===== config.mk =====
export PLATFORM = asap7
export DESIGN_NAME = piso_serializer_8_bit_flat
export DESIGN_NICKNAME = d
export VERILOG_FILES = /design/src/rtl/piso_serializer_8_bit_pkg.sv /design/src/rtl/piso_serializer_8_bit_if.sv /design/src/rtl/piso_bit_counter.sv /design/src/rtl/piso_serializer_8_bit.sv /design/src/flat_wrapper.sv
export SDC_FILE = /design/constraint.sdc
export NUM_CORES = 1
export LEC_CHECK = 0
export ABC_AREA = 1
export BUFFER_PORTS_ARGS = -buffer_cell BUFx3_ASAP7_75t_R
export CAP_MARGIN = 20
export CORE_AREA = 1 1 5.4 5.6
export CORNER = TC
export CTS_CLUSTER_DIAMETER = 25
export DETAILED_ROUTE_END_ITERATION = 8
export DIE_AREA = 0 0 6.4 6.6
export PLACE_DENSITY = 0.83
export SLEW_MARGIN = 20
export SYNTH_ARGS = -nofsm -noshare
export SYNTH_HDL_FRONTEND = slang
export SYNTH_SLANG_ARGS = --single-unit
export TNS_END_PERCENT = 20

===== constraint.sdc =====
# times in ps, capacitances in fF
create_clock -name Clk_In -period 260 [get_ports Clk_In]
set_clock_uncertainty 15 [all_clocks]
set_input_delay 13 -clock Clk_In [delete_from_list [all_inputs] [get_ports Clk_In]]
set_output_delay 13 -clock Clk_In [all_outputs]
set_load 0.5 [all_outputs]

===== src/rtl/piso_serializer_8_bit_pkg.sv =====
// Shared types and constants for the PISO serializer and its bit counter.
package piso_pkg;

  localparam int PISO_DEFAULT_WIDTH = 8;

  typedef enum logic {
    IDLE  = 1'b0,
    SHIFT = 1'b1
  } piso_state_e;

  // Counter width for a 0..w-1 bit index.
  function automatic int piso_cnt_w(input int w);
    return (w <= 2) ? 1 : $clog2(w);
  endfunction

endpackage


===== src/rtl/piso_serializer_8_bit_if.sv =====
// Parallel-in handshake and serial-out bus of the PISO serializer.
interface piso_serializer_8_bit_if #(
  parameter int DATA_WIDTH = 8
);
  logic [DATA_WIDTH-1:0] Parallel_Data_In;
  logic                  Data_Valid_In;
  logic                  Data_Ready_Out;
  logic                  Serial_Data_Out;
  logic                  Serial_Valid_Out;
  logic                  Frame_Done_Out;

  modport master (
    output Parallel_Data_In, Data_Valid_In,
    input  Data_Ready_Out, Serial_Data_Out, Serial_Valid_Out, Frame_Done_Out
  );

  modport slave (
    input  Parallel_Data_In, Data_Valid_In,
    output Data_Ready_Out, Serial_Data_Out, Serial_Valid_Out, Frame_Done_Out
  );
endinterface


===== src/rtl/piso_bit_counter.sv =====
// Bit index counter 0..MAX_COUNT-1: clear has priority, holds at terminal count.
module piso_bit_counter #(
  parameter int MAX_COUNT = 8,
  parameter int CW        = 3
) (
  input  logic clk,
  input  logic rst_n,
  input  logic clr_i,
  input  logic en_i,
  output logic tc_o
);
  localparam logic [CW-1:0] LAST = CW'(MAX_COUNT - 1);

  logic [CW-1:0] cnt_q, cnt_d;

  // Only a clear returns to 0; the count never wraps on its own.
  always_comb begin
    cnt_d = cnt_q;
    if (clr_i)                     cnt_d = '0;
    else if (en_i && cnt_q != LAST) cnt_d = cnt_q + 1'b1;
  end

  always_ff @(posedge clk or negedge rst_n) begin
    if (!rst_n) cnt_q <= '0;
    else        cnt_q <= cnt_d;
  end

  assign tc_o = (cnt_q == LAST);
endmodule


===== src/rtl/piso_serializer_8_bit.sv =====
// Parallel-in serial-out serializer, one bit per cycle, registered outputs only.
// Optional macro PISO_BACK_TO_BACK_EN accepts the next word during the last bit.
module piso_serializer_8_bit
  import piso_pkg::*;
#(
  parameter int DATA_WIDTH = PISO_DEFAULT_WIDTH,
  parameter bit LSB_FIRST  = 1'b1
) (
  input  logic                   Clk_In,
  input  logic                   Reset_N_In,
  piso_serializer_8_bit_if.slave bus
);
  localparam int CW = piso_cnt_w(DATA_WIDTH);

  piso_state_e           state_q, state_d;
  logic [DATA_WIDTH-1:0] shift_q, shift_d;
  logic                  cnt_clr, cnt_en, cnt_tc;
  logic                  last_bit, ready, xfer;

  assign last_bit = (state_q == SHIFT) && cnt_tc;

`ifdef PISO_BACK_TO_BACK_EN
  assign ready = (state_q == IDLE) || last_bit;
`else
  assign ready = (state_q == IDLE);
`endif

  assign xfer = bus.Data_Valid_In && ready;

  always_comb begin
    state_d = state_q;
    shift_d = shift_q;
    cnt_clr = 1'b0;
    cnt_en  = 1'b0;
    case (state_q)
      IDLE: begin
        if (xfer) begin
          state_d = SHIFT;
          shift_d = bus.Parallel_Data_In;
          cnt_clr = 1'b1;
        end
      end
      SHIFT: begin
        if (xfer) begin
          shift_d = bus.Parallel_Data_In;
          cnt_clr = 1'b1;
        end else if (last_bit) begin
          state_d = IDLE;
          shift_d = '0;
        end else begin
          cnt_en  = 1'b1;
          shift_d = LSB_FIRST ? (shift_q >> 1) : (shift_q << 1);
        end
      end
      default: state_d = IDLE;
    endcase
  end

  always_ff @(posedge Clk_In or negedge Reset_N_In) begin
    if (!Reset_N_In) begin
      state_q <= IDLE;
      shift_q <= '0;
    end else begin
      state_q <= state_d;
      shift_q <= shift_d;
    end
  end

  piso_bit_counter #(
    .MAX_COUNT (DATA_WIDTH),
    .CW        (CW)
  ) u_cnt (
    .clk   (Clk_In),
    .rst_n (Reset_N_In),
    .clr_i (cnt_clr),
    .en_i  (cnt_en),
    .tc_o  (cnt_tc)
  );

  // Outputs decode flops only, so they move on rising edges alone.
  assign bus.Data_Ready_Out   = ready;
  assign bus.Serial_Valid_Out = (state_q == SHIFT);
  assign bus.Serial_Data_Out  = (state_q == SHIFT) &&
                                (LSB_FIRST ? shift_q[0] : shift_q[DATA_WIDTH-1]);
  assign bus.Frame_Done_Out   = last_bit;
endmodule


===== src/flat_wrapper.sv =====
// flat-port wrapper written by rule: the top's interface ports become plain ports
module piso_serializer_8_bit_flat import piso_pkg::*;
#(
  parameter int DATA_WIDTH = PISO_DEFAULT_WIDTH,
  parameter bit LSB_FIRST  = 1'b1
)
  (Clk_In, Reset_N_In, bus_Parallel_Data_In, bus_Data_Valid_In, bus_Data_Ready_Out, bus_Serial_Data_Out, bus_Serial_Valid_Out, bus_Frame_Done_Out);
  piso_serializer_8_bit_if #(.DATA_WIDTH(DATA_WIDTH)) bus_i ();
  input  logic Clk_In;
  input  logic Reset_N_In;
  input wire logic [$bits(bus_i.Parallel_Data_In)-1:0] bus_Parallel_Data_In;
  input wire logic [$bits(bus_i.Data_Valid_In)-1:0] bus_Data_Valid_In;
  output wire logic [$bits(bus_i.Data_Ready_Out)-1:0] bus_Data_Ready_Out;
  output wire logic [$bits(bus_i.Serial_Data_Out)-1:0] bus_Serial_Data_Out;
  output wire logic [$bits(bus_i.Serial_Valid_Out)-1:0] bus_Serial_Valid_Out;
  output wire logic [$bits(bus_i.Frame_Done_Out)-1:0] bus_Frame_Done_Out;
  assign bus_i.Parallel_Data_In = bus_Parallel_Data_In;
  assign bus_i.Data_Valid_In = bus_Data_Valid_In;
  assign bus_Data_Ready_Out = bus_i.Data_Ready_Out;
  assign bus_Serial_Data_Out = bus_i.Serial_Data_Out;
  assign bus_Serial_Valid_Out = bus_i.Serial_Valid_Out;
  assign bus_Frame_Done_Out = bus_i.Frame_Done_Out;
  piso_serializer_8_bit #(.DATA_WIDTH(DATA_WIDTH), .LSB_FIRST(LSB_FIRST)) u_core (.Clk_In(Clk_In), .Reset_N_In(Reset_N_In), .bus(bus_i));
endmodule

==> results.md <==
- Total number of vias: 809
- Internal Power: ~0.16 mW
- Share of layout cells above drive strength 1: 43.1%
- Worst skew pair latency: 41 ps
- First-pass GRT wire length: 327 um
- Endpoint class of the critical path: primary output
- Hold-fix buffers at CTS: 21
- Vias in the first global route: around 780
- Peak Freq: 4040 MHz
- Design area: 14.3 um^2
- Busiest grt layer: M2
- Worst R2R Setup Slack: a little over 30 ps
- Clock power share: just over 10%
- Status: completed
- CP cell instances: NOR2x1, AND2x2, BUFx3
- GRT Overall Usage: 6.29%
- Setup Crit Path Kind: reg2out
- Core area: about 19 um^2
- CP delay by family, top: simple AND/OR/NAND/NOR gates
- Synthesized instance count: 65
- CTS root buf: BUFx2
- Worst-path fanout max: 10
- Synth top area share: a little under half
- Hold Crit Class: in2async
- M4 Use GR: 1.76%
- Placed Cells: between 100 and 150
- Syn Area/Cell: 0.151 um^2
- Final Critical Period: 248 ps
- Chip Height: 6.60 um
- Count of different cell masters after synthesis: 16
- Place WS: between 30 and 40 ps
- Starting Density: between 50% and 60%
- Final period util: 95.2%
- Static leakage: around 10 nW
- Drt via density: around 5.5
- Largest net degree at the start of global routing: 13
- CTS tree: built
- Slowest CP cell: DFFASRHQNx1
- Nets: 129
- Clock transition at path regs: 22 ps
- Number of gates resized after cts: 0
- GPL Wtd Cong: approximately 0.47
- Crit path largest cell delay: 74 ps
- Worst setup margin: 12.4 ps
- Setup TNS: 0 ps
- Final hold viol count: 0
- WP data required: 232 ps
- Maximum vdd drop: approximately 7.1 mV
- Yosys synthesis warning count: 1
- Largest area contributor in the netlist: DFFASRHQNx1
- Total wire length: 189 um
- GRT Residual Overflow: 0
- Port bufs: 14
- Total CTS buffers: 3
- Row Count: 16
- Synthesized area: 9.78 um^2
- Worst-margin pin slew: 76.4 ps
- Worst slew margin: 76.1%
- M2 usage: 13.2%
- Die width: 6.40 um
- #FFs+latches synth: 12
- Sequential share of the synthesized area: 46.5%
- N_diodes: 0
- Area Overhead vs Synth: 46.2%
- Setup bufs post-CTS: 0
- Tot Pwr: 0.284 mW
- Hold Worst Slack: 0.491 ps
- M3 Usage GRT: about an eighth
- Seq pwr share: 35.0%
- Drt wl/cell: 1.28 um
- Number of buffers and inverters on the critical path: 1
- Final core utilization: 75.7%
- Clock sink count: 12
- Area contributors post-synth: DFFASRHQNx1 46%, AOI22x1 10%, OAI21x1 9.5%, AO21x1 6.3%, AOI21x1 4.8%
- Logic pwr share: 54.8%
- Initial DRC count: 10
- CTS HTree Levels: 1
- Crit path launch type: flop
- Arrival @ worst endpoint: around 220 ps
- Total iterations of the first detailed-routing run: 2
- PwrDens: 19900 mW/mm^2
- RSZ-0062 raised after global routing: false
- Sw frac: between 40% and 50%
- Final Max Tran Viols: 0
- Post-route DRC: 0
- Top-Level Pins: 15
- Detail Placement HPWL: approximately 140 um
- Antenna Nets Post-Route: 0
- Max_cap viols: 0
- Switching power: 0.127 mW
- Placed cell area: approximately 13 um^2
- Clock Tree Buf Depth: 2
- Setup-violating endpoint count in the final report: 0
- Non-filler instance count after layout: about 150
- Area of the die: ~42 um^2
==> worst paths after layout <==
| path | startpoint | end | cells past startpoint |
|---|---|---|---|
| max | u_core.u_cnt.cnt_q[0]$_DFFE_PN0P_ | bus_Frame_Done_Out | 3 |
| min | Reset_N_In | u_core.u_cnt.cnt_q[1]$_DFFE_PN0P_ | 4 |
| max reg2reg | u_core.bus.Serial_Valid_Out$_DFF_PN0_ | u_core.u_cnt.cnt_q[1]$_DFFE_PN0P_ | 6 |
| min reg2reg | u_core.u_cnt.cnt_q[2]$_DFFE_PN0P_ | u_core.u_cnt.cnt_q[2]$_DFFE_PN0P_ | 1 |
| max in group asynchronous | Reset_N_In | u_core.shift_q[4]$_DFFE_PN0P_ | 4 |
| min in group Clk_In | bus_Parallel_Data_In[0] | u_core.shift_q[0]$_DFFE_PN0P_ | 5 |
==> power groups by stage <==
stage	registers (mW)	clock network (mW)	logic (mW)
final	0.0995	0.0291	0.156
after global routing	0.101	0.0304	0.163
after CTS	0.0996	0.0292	0.155
after detailed placement	0.101	0	0.150
after floorplan	0.0988	0	0.120
after global placement	0.100	0	0.148
==> cell usage after synthesis (all sizes together) <==
| library cell | number |
|---|---|
| AO22 | 1 |
| AO21 | 7 |
| NAND2 | 5 |
| AOI22 | 7 |
| NOR2 | 4 |
| TIEHI | 1 |
| AND2 | 3 |
| BUF | 2 |
| DFFASRHQN | 12 |
| OAI21 | 8 |
| INV | 11 |
| AOI21 | 4 |
==> tightest hold or removal path, delay by kind of cell <==
kind     cells  cell delay (ps)
buf+inv      4               77
==> routing by layer <==
| layer | part of all wire [%] | wire length, um |
|---|---|---|
| M7 | 0 | 0 |
| M6 | 0 | 0 |
| M2 | 34 | 64 |
| M4 | 9.5 | 18 |
| M3 | 50 | 95 |
| M5 | 5.8 | 11 |
==> placed cells by master, fill, tap and decap left out, drive strengths merged, types with 3 or more instances in the layout <==
cell type,Yosys,routed
BUF,2,42
DFFASRHQN,12,12
TIEHI,1,12
INV,11,11
OAI21,8,8
AO21,7,7
AOI22,7,7
NAND2,5,5
AOI21,4,4
NOR2,4,4
AND2,3,3
==> area by class of cell <==
cell class              instances  area [um^2]
tie cells                      12        0.525
fillers                        99         4.59
multi-input cells              39         4.45
clock buffers                   3        0.219
flip-flops and latches         12         4.55
well taps                      32        0.933
inverters                      11        0.525
repair buffers                 39         3.11
==> cells by family after synthesis <==
kind of cell           after synthesis  share of synthesized area [%]
AO/OA/AOI/OAI                       27                           32.3
other                                1                          0.447
AND/OR/NAND/NOR                     12                           13.1
flip-flops                          12                           46.5
buffers and inverters               13                           7.60
==> state kept, by name (all words and copies together), names as in the netlist <==
| register | count |
|---|---|
| u_core.bus.Serial_Valid_Out | 1 |
| u_core.shift_q | 8 |
| u_core.u_cnt.cnt_q | 3 |
No activity file was read; power rests on OpenSTA's default activity.
